File: src/rtl/mem_1rw_ctrl.sv
// Request-side controller for the single-port mem_1rw macro: arbitrates read and write
// streams round-robin onto the RW port and returns read data through an in-order response FIFO.
module mem_1rw_ctrl #(
    parameter int DEPTH     = 48,
    parameter int ADDR_W    = 6,
    parameter int DATA_W    = 64,
    parameter int RSP_DEPTH = 3
) (
    input  logic              clk,
    input  logic              rst_n,
    input  logic              wr_valid,
    output logic              wr_ready,
    input  logic [ADDR_W-1:0] wr_addr,
    input  logic [DATA_W-1:0] wr_data,
    input  logic              rd_valid,
    output logic              rd_ready,
    input  logic [ADDR_W-1:0] rd_addr,
    output logic              rsp_valid,
    input  logic              rsp_ready,
    output logic [DATA_W-1:0] rsp_data,
    output logic              rsp_err,
    output logic [ADDR_W-1:0] RW0_addr,
    output logic              RW0_en,
    output logic              RW0_wmode,
    output logic [DATA_W-1:0] RW0_wdata,
    input  logic [DATA_W-1:0] RW0_rdata
);
    localparam int CNT_W = $clog2(RSP_DEPTH + 1);
    localparam int PTR_W = (RSP_DEPTH > 1) ? $clog2(RSP_DEPTH) : 1;

    function automatic logic [PTR_W-1:0] ptr_inc(input logic [PTR_W-1:0] ptr);
        logic [PTR_W-1:0] nxt;
        if (ptr == PTR_W'(RSP_DEPTH - 1)) begin
            nxt = {PTR_W{1'b0}};
        end else begin
            nxt = ptr + PTR_W'(1'b1);
        end
        return nxt;
    endfunction

    logic                 inflight_r;
    logic                 oor_r;
    logic                 rr_last_wr_r;
    logic [PTR_W-1:0]     wr_ptr_r;
    logic [PTR_W-1:0]     rd_ptr_r;
    logic [CNT_W-1:0]     count_r;
    logic                 rsp_valid_r;
    logic [RSP_DEPTH-1:0] fifo_err_r;
    logic [DATA_W-1:0]    fifo_data_r [RSP_DEPTH];

    logic [CNT_W:0]       credit_s;
    logic                 rd_ok_s;
    logic                 rd_elig_s;
    logic                 contended_s;
    logic                 wr_gnt_s;
    logic                 rd_gnt_s;
    logic                 wr_in_range_s;
    logic                 rd_in_range_s;
    logic                 push_s;
    logic                 pop_s;
    logic [DATA_W-1:0]    push_data_s;
    logic [CNT_W-1:0]     count_nxt_s;

    // Queued responses plus the one in flight must fit in the FIFO; a same-cycle pop earns no credit.
    assign credit_s      = {1'b0, count_r} + {{CNT_W{1'b0}}, inflight_r};
    assign rd_ok_s       = (credit_s < (CNT_W + 1)'(RSP_DEPTH));
    assign rd_elig_s     = rd_valid && rd_ok_s;
    assign contended_s   = wr_valid && rd_elig_s;
    assign wr_in_range_s = ({1'b0, wr_addr} < (ADDR_W + 1)'(DEPTH));
    assign rd_in_range_s = ({1'b0, rd_addr} < (ADDR_W + 1)'(DEPTH));

    // Round-robin grant between the write stream and the credit-qualified read stream.
    always_comb begin
        wr_gnt_s = 1'b0;
        rd_gnt_s = 1'b0;
        if (contended_s) begin
            if (rr_last_wr_r) begin
                rd_gnt_s = 1'b1;
            end else begin
                wr_gnt_s = 1'b1;
            end
        end else if (wr_valid) begin
            wr_gnt_s = 1'b1;
        end else if (rd_elig_s) begin
            rd_gnt_s = 1'b1;
        end else begin
            wr_gnt_s = 1'b0;
            rd_gnt_s = 1'b0;
        end
    end

    assign wr_ready = wr_gnt_s;
    assign rd_ready = rd_gnt_s;

    // Drive the macro port; out-of-range requests are accepted but never reach the macro.
    always_comb begin
        RW0_en    = 1'b0;
        RW0_wmode = 1'b0;
        RW0_addr  = {ADDR_W{1'b0}};
        RW0_wdata = {DATA_W{1'b0}};
        if (wr_gnt_s && wr_in_range_s) begin
            RW0_en    = 1'b1;
            RW0_wmode = 1'b1;
            RW0_addr  = wr_addr;
            RW0_wdata = wr_data;
        end else if (rd_gnt_s && rd_in_range_s) begin
            RW0_en    = 1'b1;
            RW0_wmode = 1'b0;
            RW0_addr  = rd_addr;
        end else begin
            RW0_en    = 1'b0;
        end
    end

    assign push_s      = inflight_r;
    assign pop_s       = rsp_valid_r && rsp_ready;
    assign push_data_s = oor_r ? {DATA_W{1'b0}} : RW0_rdata;

    // Next FIFO occupancy from push/pop of this cycle.
    always_comb begin
        count_nxt_s = count_r;
        if (push_s && !pop_s) begin
            count_nxt_s = count_r + CNT_W'(1'b1);
        end else if (!push_s && pop_s) begin
            count_nxt_s = count_r - CNT_W'(1'b1);
        end else begin
            count_nxt_s = count_r;
        end
    end

    // Control state: in-flight read tracking, arbitration history and FIFO pointers.
    always_ff @(posedge clk or negedge rst_n) begin
        if (!rst_n) begin
            inflight_r   <= 1'b0;
            oor_r        <= 1'b0;
            rr_last_wr_r <= 1'b1;
            wr_ptr_r     <= {PTR_W{1'b0}};
            rd_ptr_r     <= {PTR_W{1'b0}};
            count_r      <= {CNT_W{1'b0}};
            rsp_valid_r  <= 1'b0;
            fifo_err_r   <= {RSP_DEPTH{1'b0}};
        end else begin
            inflight_r <= rd_gnt_s;
            if (rd_gnt_s) begin
                oor_r <= !rd_in_range_s;
            end
            if (contended_s) begin
                rr_last_wr_r <= wr_gnt_s;
            end
            if (push_s) begin
                fifo_err_r[wr_ptr_r] <= oor_r;
                wr_ptr_r             <= ptr_inc(wr_ptr_r);
            end
            if (pop_s) begin
                rd_ptr_r <= ptr_inc(rd_ptr_r);
            end
            count_r     <= count_nxt_s;
            rsp_valid_r <= (count_nxt_s != {CNT_W{1'b0}});
        end
    end

    // Response data storage; only entries marked valid by the control state are ever observed.
    always_ff @(posedge clk) begin
        if (push_s) begin
            fifo_data_r[wr_ptr_r] <= push_data_s;
        end
    end

    assign rsp_valid = rsp_valid_r;
    assign rsp_data  = fifo_data_r[rd_ptr_r];
    assign rsp_err   = fifo_err_r[rd_ptr_r];

endmodule

File: config.mk
export PLATFORM = ihp-sg13g2
export DESIGN_NAME = mem_1rw_ctrl
export DESIGN_NICKNAME = d
export VERILOG_FILES = /design/src/rtl/mem_1rw_ctrl.sv
export SDC_FILE = /design/constraint.sdc
export NUM_CORES = 1
export LEC_CHECK = 0
export ABC_CLOCK_PERIOD_IN_PS = 1100
export BUFFER_PORTS_ARGS = -buffer_cell sg13g2_buf_2
export CAP_MARGIN = 20
export CELL_PAD_IN_SITES_DETAIL_PLACEMENT = 0
export CELL_PAD_IN_SITES_GLOBAL_PLACEMENT = 2
export CORE_AREA = 35 35 281 284
export DETAILED_ROUTE_END_ITERATION = 10
export DIE_AREA = 0 0 316 319
export HOLD_SLACK_MARGIN = 0.12
export PLACE_DENSITY_LB_ADDON = 0.05
export SETUP_SLACK_MARGIN = 0.2
export SLEW_MARGIN = 20
export SYNTH_ARGS = -nofsm -noshare
export SYNTH_HDL_FRONTEND = slang
export SYNTH_SLANG_ARGS = --single-unit
File: constraint.sdc
create_clock -name clk -period 1.1 [get_ports clk]
set_input_delay 0.11 -clock clk [delete_from_list [all_inputs] [get_ports clk]]
set_output_delay 0.11 -clock clk [all_outputs]
set_load 0.02 [all_outputs]
File: ihp-sg13g2_excerpts/config.mk
# Excerpt of ihp-sg13g2/config.mk
# The design's config.mk overrides what is set with ?=.
export DONT_USE_CELLS += \
sg13g2_lgcp_1 \
sg13g2_sighold \
sg13g2_slgcp_1 \
sg13g2_dfrbp_2
export IO_PLACER_V ?= Metal2
export IO_PLACER_H ?= Metal3
export MIN_ROUTING_LAYER    ?= Metal2
export MAX_ROUTING_LAYER    ?= Metal5
File: ihp-sg13g2_excerpts/tech.lef
# Excerpt of ihp-sg13g2/lef/sg13g2_tech.lef
LAYER Metal2
  TYPE ROUTING ;
  DIRECTION VERTICAL ;
  PITCH 0.48 ;
  WIDTH 0.20 ;
END Metal2
LAYER Metal3
  TYPE ROUTING ;
  DIRECTION HORIZONTAL ;
  PITCH 0.42 ;
  WIDTH 0.20 ;
END Metal3
LAYER Metal4
  TYPE ROUTING ;
  DIRECTION VERTICAL ;
  PITCH 0.48 ;
  WIDTH 0.20 ;
END Metal4
LAYER Metal5
  TYPE ROUTING ;
  DIRECTION HORIZONTAL ;
  PITCH 0.42 ;
  WIDTH 0.20 ;
END Metal5
# Excerpt of ihp-sg13g2/lef/sg13g2_stdcell.lef
SITE CoreSite
  CLASS CORE ;
  SIZE 0.48 BY 3.78 ;
END CoreSite
File: ihp-sg13g2_excerpts/setRC.tcl
# Excerpt of ihp-sg13g2/setRC.tcl
# Resistance in kohm and capacitance in pF, per um of wire. Final timing uses extracted values instead.
set_layer_rc -layer Metal2 -resistance 2.53519E-03 -capacitance 1.69121E-04
set_layer_rc -layer Metal3 -resistance 1.54329E-03 -capacitance 1.82832E-04
set_layer_rc -layer Metal4 -resistance 6.31424E-04 -capacitance 1.66454E-04
set_layer_rc -layer Metal5 -resistance 6.84051E-04 -capacitance 8.57431E-05
set_wire_rc -signal -resistance 2.07259E-03 -capacitance 1.73072E-04
set_wire_rc -clock -resistance 2.48603E-03 -capacitance 1.44812E-04
File: ihp-sg13g2_excerpts/cells.lib
/* Excerpt of the cell library that the flow read, with its values unchanged. It holds, for a
   selection of cell families, the type with the most total area after synthesis of run 1. Some
   cells of the worst setup path after layout of run 1 are included. Some of that path's arcs have
   their delay table, in full. Everything else is left out. */
/* ihp-sg13g2/lib/sg13g2_stdcell_typ_1p20V_25C.lib */
library (sg13g2_stdcell_typ_1p20V_25C) {
  delay_model : table_lookup;
  capacitive_load_unit (1,pf);
  leakage_power_unit : "1pW";
  time_unit : "1ns";
  voltage_unit : "1V";
  nom_temperature : 25;
  nom_voltage : 1.2;
  operating_conditions (sg13g2_stdcell_typ_1p20V_25C) {
    process : 1;
    temperature : 25;
    voltage : 1.2;
  }
  lu_table_template (TIMING_DELAY_7x7ds1) {
    variable_1 : input_net_transition;
    variable_2 : total_output_net_capacitance;
  }
  cell (sg13g2_and2_1) {
    area : 9.072;
    cell_leakage_power : 137.61;
    pin (X) {
      direction : "output";
      function : "(A*B)";
    }
    pin (A) {
      direction : "input";
      capacitance : 0.00254256;
      rise_capacitance : 0.00254437;
      fall_capacitance : 0.00254074;
    }
    pin (B) {
      direction : "input";
      capacitance : 0.00253612;
      rise_capacitance : 0.0025895;
      fall_capacitance : 0.00248274;
    }
  }
  cell (sg13g2_buf_2) {
    area : 9.072;
    pin (X) {
      direction : "output";
      function : "A";
      timing () {
        related_pin : "A";
        timing_sense : positive_unate;
        timing_type : combinational;
        cell_fall (TIMING_DELAY_7x7ds1) {
          index_1 ("0.0186, 0.0966, 0.174, 0.3294, 0.6408, 1.263, 2.5074");
          index_2 ("0.001, 0.0468, 0.078, 0.1296, 0.216, 0.36, 0.6");
          values ( \
            "0.0610477, 0.122568, 0.157706, 0.215185, 0.311077, 0.470558, 0.736255", \
            "0.0973287, 0.160149, 0.195372, 0.252816, 0.348678, 0.508213, 0.773823", \
            "0.121182, 0.185907, 0.221283, 0.278717, 0.374545, 0.533945, 0.799671", \
            "0.154834, 0.224317, 0.259635, 0.317004, 0.4127, 0.572011, 0.837483", \
            "0.200369, 0.278554, 0.314848, 0.371552, 0.466412, 0.625818, 0.890958", \
            "0.25536, 0.348347, 0.386094, 0.442896, 0.537948, 0.696205, 0.961124", \
            "0.323575, 0.436744, 0.478766, 0.539276, 0.635419, 0.794093, 1.05872" \
          );
        }
      }
    }
    pin (A) {
      direction : "input";
      capacitance : 0.00261926;
      rise_capacitance : 0.002663;
      fall_capacitance : 0.00257552;
    }
  }
  cell (sg13g2_dfrbpq_1) {
    area : 48.9888;
    cell_leakage_power : 510.516;
    pin (Q) {
      direction : "output";
      function : "IQ";
    }
    pin (CLK) {
      direction : "input";
      capacitance : 0.00276968;
      rise_capacitance : 0.00296935;
      fall_capacitance : 0.00253673;
    }
    pin (D) {
      direction : "input";
      capacitance : 0.00141962;
      rise_capacitance : 0.00140953;
      fall_capacitance : 0.00142972;
    }
    pin (RESET_B) {
      direction : "input";
      capacitance : 0.00508666;
      rise_capacitance : 0.00509659;
      fall_capacitance : 0.00507838;
    }
    ff (IQ,IQN) {
      clear : "RESET_B'";
      clocked_on : "CLK";
      next_state : "D";
    }
  }
  cell (sg13g2_dfrbpq_2) {
    area : 50.8032;
    pin (Q) {
      direction : "output";
      function : "IQ";
      timing () {
        related_pin : "CLK";
        timing_sense : non_unate;
        timing_type : rising_edge;
        cell_rise (TIMING_DELAY_7x7ds1) {
          index_1 ("0.0186, 0.0966, 0.174, 0.3294, 0.6408, 1.263, 2.5074");
          index_2 ("0.001, 0.0468, 0.078, 0.1296, 0.216, 0.36, 0.6");
          values ( \
            "0.167479, 0.239245, 0.282804, 0.354412, 0.474129, 0.673521, 1.006", \
            "0.205028, 0.276785, 0.320311, 0.392013, 0.511729, 0.711206, 1.04357", \
            "0.230715, 0.302456, 0.345941, 0.417511, 0.537241, 0.736556, 1.0695", \
            "0.269105, 0.340814, 0.384362, 0.455974, 0.575667, 0.774967, 1.10725", \
            "0.3243, 0.396061, 0.439583, 0.511148, 0.630938, 0.830225, 1.16242", \
            "0.400433, 0.47233, 0.515871, 0.587529, 0.707205, 0.906748, 1.23883", \
            "0.502744, 0.575123, 0.618683, 0.690349, 0.810033, 1.00941, 1.34157" \
          );
        }
      }
    }
    pin (CLK) {
      direction : "input";
      capacitance : 0.00277906;
      rise_capacitance : 0.00297907;
      fall_capacitance : 0.00254571;
    }
    pin (D) {
      direction : "input";
      capacitance : 0.00142328;
      rise_capacitance : 0.00141333;
      fall_capacitance : 0.00143324;
    }
    pin (RESET_B) {
      direction : "input";
      capacitance : 0.00513072;
      rise_capacitance : 0.00514108;
      fall_capacitance : 0.00512209;
    }
    ff (IQ,IQN) {
      clear : "RESET_B'";
      clocked_on : "CLK";
      next_state : "D";
    }
  }
  cell (sg13g2_mux2_1) {
    area : 18.144;
    cell_leakage_power : 246.339;
    pin (X) {
      direction : "output";
      function : "(!S*A0)+(S*A1)";
    }
    pin (A0) {
      direction : "input";
      capacitance : 0.00278055;
      rise_capacitance : 0.00282301;
      fall_capacitance : 0.00273808;
    }
    pin (A1) {
      direction : "input";
      capacitance : 0.00288461;
      rise_capacitance : 0.0029269;
      fall_capacitance : 0.00284232;
    }
    pin (S) {
      direction : "input";
      capacitance : 0.00505031;
      rise_capacitance : 0.00509659;
      fall_capacitance : 0.00500403;
    }
  }
  cell (sg13g2_nand2_1) {
    area : 7.2576;
    cell_leakage_power : 81.2456;
    pin (Y) {
      direction : "output";
      function : "!(A*B)";
    }
    pin (A) {
      direction : "input";
      capacitance : 0.00288593;
      rise_capacitance : 0.00292764;
      fall_capacitance : 0.00284422;
    }
    pin (B) {
      direction : "input";
      capacitance : 0.00297812;
      rise_capacitance : 0.00309603;
      fall_capacitance : 0.0028602;
    }
  }
  cell (sg13g2_o21ai_1) {
    area : 9.072;
    cell_leakage_power : 126.64;
    pin (Y) {
      direction : "output";
      function : "!((A1+A2)*B1)";
      timing () {
        related_pin : "A2";
        timing_sense : negative_unate;
        timing_type : combinational;
        cell_rise (TIMING_DELAY_7x7ds1) {
          index_1 ("0.0186, 0.0966, 0.174, 0.3294, 0.6408, 1.263, 2.5074");
          index_2 ("0.001, 0.0234, 0.039, 0.0648, 0.108, 0.18, 0.3");
          values ( \
            "0.0584838, 0.216364, 0.323736, 0.501108, 0.797254, 1.29094, 2.11355", \
            "0.0878974, 0.251992, 0.359716, 0.537206, 0.834034, 1.32767, 2.1505", \
            "0.108542, 0.286795, 0.394957, 0.572486, 0.869307, 1.3633, 2.186", \
            "0.138326, 0.351492, 0.466028, 0.646014, 0.942668, 1.43697, 2.25916", \
            "0.182284, 0.454787, 0.590403, 0.787454, 1.09313, 1.58775, 2.4096", \
            "0.246029, 0.602823, 0.773941, 1.01491, 1.36082, 1.8818, 2.7062", \
            "0.341258, 0.812032, 1.03885, 1.34698, 1.78162, 2.39048, 3.28783" \
          );
        }
      }
    }
    pin (A1) {
      direction : "input";
      capacitance : 0.00337155;
      rise_capacitance : 0.00346418;
      fall_capacitance : 0.00327892;
    }
    pin (A2) {
      direction : "input";
      capacitance : 0.0033406;
      rise_capacitance : 0.00352754;
      fall_capacitance : 0.00315366;
    }
    pin (B1) {
      direction : "input";
      capacitance : 0.00320963;
      rise_capacitance : 0.00329962;
      fall_capacitance : 0.00311964;
    }
  }
}
## The excerpt's cells in the synthesized netlist of run 1

Instances and area:

| cell type | number | area (µm²) |
|---|---|---|
| dfrbpq_1 | 205 | 10042.7 |
| o21ai_1 | 195 | 1769.0 |
| nand2_1 | 197 | 1429.7 |
| mux2_1 | 77 | 1397.1 |
| and2_1 | 134 | 1215.6 |
| buf_2 | 32 | 290.3 |
| other types (21) | 294 | 3011.9 |
| total | 1134 | 19156.4 |

## Slew, load and delay along the final worst setup path of run 1

Loads are pin plus wire capacitance. Wire resistance can move a delay away from a plain table lookup.

- Path type: register -> register
- Launch clock arrival: 0.2961 ns

Arcs:

| cell type | pins | edge in and out | wire delay to the input (ns) | slew at the input (ns) | fanout | output load (pF) | arc delay (ns) |
|---|---|---|---|---|---|---|---|
| dfrbpq_2 | CLK -> Q | rise -> rise | 0.0000 | 0.0257 | 2 | 0.0071 | 0.1804 |
| buf_1 | A -> X | rise -> rise | 0.0000 | 0.0297 | 1 | 0.0052 | 0.0668 |
| buf_1 | A -> X | rise -> rise | 0.0000 | 0.0309 | 1 | 0.0050 | 0.0666 |
| buf_1 | A -> X | rise -> rise | 0.0001 | 0.0300 | 1 | 0.0053 | 0.0672 |
| buf_1 | A -> X | rise -> rise | 0.0001 | 0.0312 | 1 | 0.0059 | 0.0695 |
| buf_1 | A -> X | rise -> rise | 0.0001 | 0.0335 | 1 | 0.0032 | 0.0624 |
| buf_2 | A -> X | rise -> rise | 0.0000 | 0.0234 | 1 | 0.0114 | 0.0742 |
| buf_8 | A -> X | rise -> rise | 0.0002 | 0.0340 | 4 | 0.0275 | 0.0735 |
| nand3b_1 | C -> Y | rise -> fall | 0.0008 | 0.0271 | 2 | 0.0159 | 0.1540 |
| buf_2 | A -> X | fall -> fall | 0.0002 | 0.1558 | 1 | 0.0195 | 0.1414 |
| buf_16 | A -> X | fall -> fall | 0.0003 | 0.0454 | 7 | 0.1240 | 0.0962 |
| buf_16 | A -> X | fall -> fall | 0.0039 | 0.0395 | 5 | 0.0585 | 0.0832 |
| buf_8 | A -> X | fall -> fall | 0.0004 | 0.0268 | 6 | 0.0245 | 0.0752 |
| o21ai_1 | A2 -> Y | fall -> rise | 0.0001 | 0.0245 | 1 | 0.0042 | 0.0834 |

- Arrival time: 1.5961 ns
- Required time: 1.2692 ns
- Path slack: -0.3269 ns

==> results of run 1 <==
[cell usage in the layout (no fill, tap or decap)]
| cell | netlist | final |
|---|---|---|
| xor2_1 | 1 | 1 |
| o21ai_1 | 195 | 195 |
| a21oi_1 | 66 | 15 |
| nand2_1 | 197 | 177 |
| buf_4 | 4 | 15 |
| or2_2 | 1 | 1 |
| and2_1 | 134 | 66 |
| dfrbpq_1 | 205 | 202 |
| mux2_1 | 77 | 70 |
| tiehi | 1 | 192 |
| and3_1 | 5 | 5 |
| dlygate4sd3_1 | 0 | 66 |
| and2_2 | 0 | 68 |
| nor3_1 | 3 | 3 |
| nor2b_1 | 68 | 68 |
| inv_1 | 7 | 5 |
| a22oi_1 | 1 | 1 |
| nor3_2 | 1 | 1 |
| mux2_2 | 0 | 7 |
| inv_8 | 0 | 1 |
| buf_8 | 7 | 110 |
| a21oi_2 | 0 | 51 |
| buf_1 | 44 | 68 |
| nor2_1 | 2 | 2 |
| buf_2 | 32 | 256 |
| nand3b_1 | 3 | 3 |
| inv_4 | 0 | 1 |
| a221oi_1 | 1 | 1 |
| xnor2_1 | 3 | 3 |
| nand3_1 | 2 | 2 |
| buf_16 | 7 | 106 |
| a21o_1 | 3 | 3 |
| dfrbpq_2 | 0 | 3 |
| nand2b_1 | 64 | 64 |
| nand2_2 | 0 | 20 |
[cell type report]
cell class	count	share of cell area
multi-input combinational	827	0.268
sequential	205	0.320
clock buffer	34	0.0449
timing repair buffer	587	0.322
tie	192	0.0444
inverter	7	0.00179
[worst max path at each step]
stage               cells after the start               startpoint                            to
CTS                                     8     count_r[0]$_DFF_PN0_                 RW0_wdata[57]
finish                                 13     inflight_r$_DFF_PN0_  fifo_data_r[2][23]$_DFFE_PP_
global route                            8     inflight_r$_DFF_PN0_                 RW0_wdata[55]
detailed placement                      7  rd_ptr_r[0]$_DFFE_PN0P_                  rsp_data[20]
global placement                        7     count_r[0]$_DFF_PN0_                 RW0_wdata[29]
floorplan                               7     inflight_r$_DFF_PN0_                 RW0_wdata[10]
[metal layers]
layer,wire length [um],part of all wire
Metal4,237,0.0046
Metal2,25500,0.50
Metal3,25700,0.50
Metal5,0,0
[flip-flops by register name, summed over array words and instances (netlist names)]
register,cells
wr_ptr_r,2
fifo_data_r,192
count_r,2
inflight_r,1
oor_r,1
rd_ptr_r,2
rr_last_wr_r,1
rsp_valid,1
fifo_err_r,3
[stage by stage]
| stage | cell area, um2 | util | instances | setup WS [ps] |
|---|---|---|---|---|
| 2_1_floorplan | 20700 | - | 1325 | 65.6 |
| 3_3_place_gp | 24000 | 0.398 | 1682 | -82.9 |
| 3_5_place_dp | 24000 | 0.398 | 1684 | -249 |
| 4_1_cts | 28900 | 0.478 | 1806 | -379 |
| 5_1_grt | 31400 | 0.520 | 1852 | -469 |
| 6_report | 31400 | 0.520 | 1852 | -327 |
[worst reg2reg max path, stage by stage, from the launching register on]
cell and delay, ps:
dfrbpq_2 180, buf_1 70, buf_1 70, buf_1 70
buf_1 70, buf_1 60, buf_2 70, buf_8 70
nand3b_1 150, buf_2 140, buf_16 100, buf_16 90
buf_8 80, o21ai_1 80
[what timing repair did]
action	CTS	global route
setup buffers	22	46
hold buffers	66	0
gates resized for setup	219	204
hold endpoints to repair	198	0
setup endpoints to repair	338	341
pin swaps	26	92
[power breakdown]
group | internal [uW] | switching [uW]
Sequential | 15000 | 1260
Clock | 4080 | 2280
Combinational | 9300 | 7590
[kinds of logic (layout without fill, tap and decap cells)]
| kind of cell | after synthesis | in the layout |
|---|---|---|
| other | 1 | 192 |
| XOR/XNOR | 4 | 4 |
| buffers and inverters | 101 | 628 |
| flip-flops | 205 | 205 |
| AO/OA/AOI/OAI | 266 | 266 |
| multiplexers | 77 | 77 |
| AND/OR/NAND/NOR | 480 | 480 |
==> out/metrics.cfg, run 1 <==
[synth]
syn_area_mm2 = 0.0192
synthXorXnorAreaFrac = 0.00303
synth_comb_area_leader = simple AND/OR/NAND/NOR gates
yosys.area.top_type = dfrbpq_1
synthTopCellsByArea = dfrbpq_1, o21ai_1, nand2_1
synth_flop_cell = dfrbpq_1
ys_seq_area_frac = 0.524
ys_ff_latch = 205
avgSynthCellArea_um2 = 16.9
syn_inst = 1134
synth_common_cells = dfrbpq_1, nand2_1, o21ai_1
netlist.area_leader.share = 0.524
synthMuxAreaShare = 0.0729
yosys.area_share.simple = 0.210
synth_compound_area_frac = 0.127
synth_most_common_cell = dfrbpq_1
yosys_warnings = 1
ys_types = 27

[final_layout]
diodes = 0
nFillCells = 3355
seqCellArea_mm2 = 0.0100
nets = 1996
multi_input_area_mm2 = 0.00840
drive_gt1_frac = 0.346
area_growth_pct = 64.0

[critical_path]
cp_data_required_time_ps = 1270
critPathTopFamily = buffers and inverters
r2r-end = fifo_data_r[2][23]$_DFFE_PP_
rr_worst_depth = 13
cp_common_cell = buf_1
crit_fanout = 7
r2r_setup_slack_ps = -330
worstPathArrival_ps = 1600
cp_slowest_cell = dfrbpq_2
path_cells = buf_1 > buf_1 > buf_1 > buf_1 > buf_1 > buf_2 > buf_8 > nand3b_1 > buf_2 > buf_16 > buf_16 > buf_8 > o21ai_1
start_kind = register
worst-path-buf-inv = 11
crit_type = reg2reg
r2r-start = inflight_r$_DFF_PN0_
slowest_delay_ps = 180
endpoint_kind = register

[hold_path]
min_to = rr_last_wr_r$_DFFE_PN1P_
holdPathStages = 4
hold_class = in2reg
hold_start = wr_valid

[timing]
fin_tns_setup_ps = -83710
finalHoldViolCount = 0
worst_slack_ps = -327
setup_viol = 336
drv_fanout = 0
fin_crit_ps = 1430
finClkSkew_ps = 7.99
fmax_mhz = 701
rsz0062_at_grt = true
fin_crit_sh = 1.30
tightest_slew_ps = 243
whs_ps = 190
report.final.slew_viol_count = 0
slew_headroom = 0.903

[run_status]
violations = negative setup slack
outcome = finished, violations left

[clocking]
htreeDepth = 2
cts_sinks = 205
clk_path_buf_depth = 3
path_clk_slew_ps = 30
cts_tree = built
tritoncts.num_buffers = 31
clkLatencyLatePin_ps = 300
root_buffer = buf_8

[placement]
hpwl_um = 39900
gp_congestion = 0.592
port_buffers = 284

[global_route]
grt_usage = 0.0640
grt_use_metal3 = 0.119
gr-max-usage-layer = Metal2
grt_overflow = 0
grt_pass1_vias = 10100
use_metal2 = 0.138
grt_pass1_wl_um = 73800
grt_max_degree = 9
grt_antenna_before_repair = 0
gr-usage-metal4 = 0

[die]
start_util = 0.317
die_x_um = 316
die_h_um = 319
fp.dieArea_mm2 = 0.101
taps = 0
fp-row-count = 65
boundaryPins = 285
coreArea_mm2 = 0.0604

[drt]
num_vias = 9205
routed_via_density = 4.97
drt_first_iter_violations = 286
wl_per_cell_um = 27.8
drtPass1Iterations = 4
antenna_violating_nets_post_route = 0
drc = 0
finalWirelength_um = 51500

[pwr]
peakVddDrop_mv = 49.3
p_total_uw = 39500
p_leak_uw = 2.14
p_per_area_mw_per_mm2 = 1260

[job]
maxCapViolCount = 0

Power figures use the tool's default switching activity.
==> inputs of run 2 (changes only) <==
Settings changed: MAX_ROUTING_LAYER set to Metal4, SLEW_MARGIN 20 to not set.
==> out/metrics.cfg, run 2 (same netlist as run 1, synthesis figures left out) <==
[timing]
fin_crit_ps = 1420  ; -3.67 ps
slew_headroom = 0.906  ; +0.00248
fin_crit_sh = 1.29  ; -0.00333
finClkSkew_ps = 6.61  ; -1.38 ps
worst_slack_ps = -323  ; +3.67 ps
report.final.slew_viol_count = 0  ; unchanged
tightest_slew_ps = 236  ; -6.22 ps
drv_fanout = 0  ; unchanged
rsz0062_at_grt = true
fin_tns_setup_ps = -83890  ; -184 ps
fmax_mhz = 703  ; +0.26%
finalHoldViolCount = 0  ; unchanged
setup_viol = 336  ; unchanged

[run_status]
outcome = finished, violations left
violations = negative setup slack

[global_route]
grt_overflow = 0  ; unchanged
grt_pass1_wl_um = 73900  ; +0.13%
grt_usage = 0.0881  ; +0.0241
grt_antenna_before_repair = 0  ; unchanged
grt_pass1_vias = 10200  ; +0.92%
grt_max_degree = 9  ; unchanged

[placement]
placed_area_mm2 = 0.0240  ; unchanged
hpwl_um = 39900  ; unchanged
port_buffers = 284  ; unchanged
gp_congestion = 0.743  ; +26%

[job]
maxCapViolCount = 0  ; unchanged

[die]
die_h_um = 319  ; unchanged
coreArea_mm2 = 0.0604  ; unchanged
boundaryPins = 285  ; unchanged
taps = 0  ; unchanged
die_x_um = 316  ; unchanged
start_util = 0.317  ; unchanged
fp.dieArea_mm2 = 0.101  ; unchanged
fp-row-count = 65  ; unchanged

[drt]
drtPass1Iterations = 4  ; unchanged
antenna_violating_nets_post_route = 0  ; unchanged
finalWirelength_um = 51600  ; +0.28%
routed_via_density = 4.97  ; about the same
num_vias = 9217  ; +0.13%
drt_first_iter_violations = 264  ; -7.7%
drc = 0  ; unchanged
wl_per_cell_um = 27.8  ; about the same

[final_layout]
nets = 2000  ; +0.20%
largest_reg_flops = 192  ; unchanged
area_growth_pct = 64.5
final_cell_mix = buf_2, dfrbpq_1, o21ai_1
drive_gt1_frac = 0.348  ; +0.00249
diodes = 0  ; unchanged
layout_commonest_cell = buf_2
reg_top3 = fifo_data_r x192, fifo_err_r x3
top_register = fifo_data_r
fin_area_mm2 = 0.0315  ; +0.32%

[clocking]
cts_tree = built
path_clk_slew_ps = 30  ; about the same
clkLatencyLatePin_ps = 300  ; about the same
clk_path_buf_depth = 3  ; unchanged
tritoncts.num_buffers = 31  ; unchanged
cts_sinks = 205  ; unchanged
root_buffer = buf_8
htreeDepth = 2  ; unchanged

[critical_path]
slowest_delay_ps = 180  ; about the same
worst-path-buf-inv = 11  ; unchanged
worstPathArrival_ps = 1590  ; about the same
path_cells = buf_1 > buf_1 > buf_1 > buf_1 > buf_1 > buf_2 > buf_8 > nand3b_1 > buf_2 > buf_16 > buf_16 > buf_16 > o21ai_1
cp_data_required_time_ps = 1270  ; about the same
cp_slowest_cell = dfrbpq_2
cp_common_cell = buf_1
start_kind = register
critPathTopFamily = buffers and inverters
crit_type = reg2reg
endpoint_kind = register
crit_fanout = 7  ; unchanged

[hold_path]
hold_class = in2reg

[pwr]
p_leak_uw = 2.13  ; -0.20%
p_per_area_mw_per_mm2 = 1250  ; -0.20%
peakVddDrop_mv = 46.8  ; -4.9%

[run 2: timing repair]
action | in CTS | in global routing
endpoints found under the setup margin | 338 | 341
pin swaps | 26 | 97
hold endpoints to repair | 198 | 0
hold buffers | 66 | 0
setup buffers | 22 | 50
gates resized for setup | 219 | 214
[run 2: final cells by class]
| cell class | instances | area [um2] |
|---|---|---|
| fill | 3348 | 28900 |
| timing repair buffer | 591 | 10200 |
| sequential | 205 | 10000 |
| multi-input combinational | 827 | 8420 |
| clock buffer | 34 | 1410 |
| tie | 192 | 1390 |
| inverter | 7 | 56.2 |
[run 2: where the power goes]
| group | switching, uW | total (uW) | internal (uW) |
|---|---|---|---|
| registers | 1270 | 16200 | 15000 |
| logic | 7600 | 16900 | 9330 |
| clock network | 2270 | 6350 | 4080 |
| total | 11100 | 39500 | 28400 |
[run 2: worst paths after layout]
check | startpoint | endpoint | slack (ps) | cells past startpoint
worst max-delay path | inflight_r$_DFF_PN0_ | fifo_data_r[2][13]$_DFFE_PP_ | -320 | 13
worst min-delay path | wr_valid | rr_last_wr_r$_DFFE_PN1P_ | 180 | 4
worst max register to register | inflight_r$_DFF_PN0_ | fifo_data_r[2][13]$_DFFE_PP_ | -320 | 13
min in group asynchronous | rst_n | oor_r$_DFFE_PN0P_ | 420 | 2
max in group asynchronous | rst_n | rd_ptr_r[0]$_DFFE_PN0P_ | 460 | 3
worst min register to register | fifo_data_r[1][58]$_DFFE_PP_ | fifo_data_r[1][58]$_DFFE_PP_ | 280 | 2
[run 2: stage by stage]
stage                     std cells  utilization  setup WS, ps  hold WS, ps  power [uW]
after global routing           1856        0.522          -469          174       41800
final                          1856        0.522          -323          184       39500
after floorplan                1325            -          65.6          207       23600
after CTS                      1806        0.478          -379          156       37900
after global placement         1682        0.398         -82.9          271       28800
after detailed placement       1684        0.398          -249          275       28900
[run 2: layer usage]
metal / GRT usage / wire length, um
Metal2: 0.138 / 25600
Metal3: 0.119 / 25800
Metal4: 0 / 212
Metal5: - / 0
[run 2: worst min-delay path, stage by stage]
cell	delay [ps]
buf_2	70
buf_1	140
nand3_1	70
xnor2_1	50
==> inputs of run 3 (changes only) <==
Settings changed: ABC_CLOCK_PERIOD_IN_PS 1100 to 1450, CORE_AREA 35 35 281 284 to 35 35 270 273, DIE_AREA 0 0 316 319 to 0 0 305 308.
Clock period 1.1 ns to 1.45 ns, I/O delays scaled along.
==> out/metrics.cfg, run 3 (same netlist as run 1, synthesis figures left out) <==
[run_status]
outcome = finished, violations left
violations = negative setup slack

[global_route]
grt_max_degree = 9  ; unchanged
grt_pass1_vias = 10100  ; -1.3%
grt_antenna_before_repair = 0  ; unchanged
grt_pass1_wl_um = 75000  ; +1.5%
grt_overflow = 0  ; unchanged
grt_usage = 0.0962  ; +0.00805

[timing]
finClkSkew_ps = 5.11  ; -1.49 ps
worst_slack_ps = -26.5  ; +297 ps
tightest_slew_ps = 281  ; +44.2 ps
report.final.slew_viol_count = 0  ; unchanged
slew_headroom = 0.888  ; -0.0176
finalHoldViolCount = 0  ; unchanged
rsz0062_at_grt = true
fmax_mhz = 677
fin_crit_ps = 1480
drv_fanout = 0  ; unchanged
setup_viol = 9  ; -97%
fin_crit_sh = 1.02

[die]
die_x_um = 305  ; -3.5%
start_util = 0.348  ; +0.0310
taps = 0  ; unchanged
boundaryPins = 285  ; unchanged
fp-row-count = 62  ; -4.6%
die_h_um = 308  ; -3.4%
coreArea_mm2 = 0.0550  ; -8.9%
fp.dieArea_mm2 = 0.0939  ; -6.8%

[final_layout]
diodes = 0  ; unchanged
fin_area_mm2 = 0.0292  ; -7.2%
area_growth_pct = 52.6
reg_top3 = fifo_data_r x192, fifo_err_r x3
layout_commonest_cell = buf_2
top_register = fifo_data_r
largest_reg_flops = 192  ; unchanged
nets = 1958  ; -2.1%
final_cell_mix = buf_2, dfrbpq_1, nand2_1
drive_gt1_frac = 0.278  ; -0.0697

[pwr]
p_leak_uw = 1.88  ; -12%
peakVddDrop_mv = 21.0  ; -55%
p_per_area_mw_per_mm2 = 993  ; -21%
p_total_uw = 29000  ; -27%

[drt]
wl_metal3_um = 27100  ; +5.1%
finalWirelength_um = 51800  ; +0.25%
drc = 0  ; unchanged
wl_per_cell_um = 28.5  ; +2.6%
drt_first_iter_violations = 286  ; +8.3%
wl_metal2_um = 24400  ; -4.5%
routed_via_density = 5.07  ; +2.1%
wl_metal4_um = 195  ; -8.0%
num_vias = 9196  ; -0.23%
drtPass1Iterations = 4  ; unchanged
antenna_violating_nets_post_route = 0  ; unchanged

[clocking]
path_clk_slew_ps = 30  ; about the same
clk_path_buf_depth = 3  ; unchanged
cts_sinks = 205  ; unchanged
root_buffer = buf_8
htreeDepth = 2  ; unchanged
tritoncts.num_buffers = 31  ; unchanged
cts_tree = built
clkLatencyLatePin_ps = 300  ; about the same

[job]
maxCapViolCount = 0  ; unchanged

[placement]
gp_congestion = 0.805  ; +8.3%
hpwl_um = 40700  ; +1.9%
placed_area_mm2 = 0.0233  ; -2.9%
port_buffers = 284  ; unchanged

[critical_path]
start_kind = register
worstPathArrival_ps = 1330  ; -260 ps
crit_type = reg2out
crit_fanout = 6  ; -1
r2r_setup_slack_ps = 270  ; +590 ps
endpoint_kind = output pin
cp_data_required_time_ps = 1310  ; +40 ps

[hold_path]
hold_class = in2reg

-- run 3: layer usage --
layer   share of wire  vias up  global-route usage
Metal4         0.0038        0                   0
Metal5              0        -                   -
Metal2           0.47     4068               0.144
Metal1              -     5081                   -
Metal3           0.52       47               0.135
-- run 3: final cells by class --
cell class	instances	area (um2)
clock buffers	34	1410
fillers	3073	25800
inverters	7	50.8
multi-input cells	827	8290
flip-flops and latches	205	10100
tie cells	192	1390
repair buffers	549	8040
-- run 3: worst max-delay path: stages (launching register included) --
cell	delay, ps
dfrbpq_2	180
o21ai_1	100
a221oi_1	190
buf_4	180
buf_1	100
buf_8	80
and2_1	110
buf_8	90
-- run 3: stage by stage --
stage               hold slack, ps  instances  utilization  setup WS (ps)  setup TNS (ps)
finish                         170       1814        0.531          -26.5           -58.7
floorplan                      242       1325            -            347               0
global route                   179       1814        0.531           -147           -7000
global placement               270       1669        0.424            175               0
detailed placement             274       1670        0.424            157               0
CTS                            152       1801        0.519          -19.4            -294
-- run 3: worst paths after layout --
| check | startpoint | to | depth (start not counted) |
|---|---|---|---|
| worst max-delay path | inflight_r$_DFF_PN0_ | RW0_wdata[21] | 7 |
| worst min-delay path | wr_valid | inflight_r$_DFF_PN0_ | 4 |
| worst max register to register | inflight_r$_DFF_PN0_ | fifo_data_r[0][1]$_DFFE_PP_ | 8 |
| worst min register to register | fifo_data_r[2][37]$_DFFE_PP_ | fifo_data_r[2][37]$_DFFE_PP_ | 2 |
| max in group asynchronous | rst_n | fifo_err_r[1]$_DFFE_PN0P_ | 3 |
| min in group asynchronous | rst_n | rr_last_wr_r$_DFFE_PN1P_ | 2 |
-- run 3: power by group --
group / total [uW] / switching (uW) / internal (uW)
logic: 11900 / 5640 / 6270
registers: 12300 / 961 / 11400
clock network: 4790 / 1700 / 3090
total: 29000 / 8300 / 20700
-- run 3: repair_timing --
item | 4_1_cts | 5_1_grt
endpoints found under the hold margin | 197 | 0
setup buffers | 30 | 13
hold buffers | 67 | 0
endpoints found under the setup margin | 138 | 159
pin swaps | 74 | 52
gates resized for setup | 282 | 48
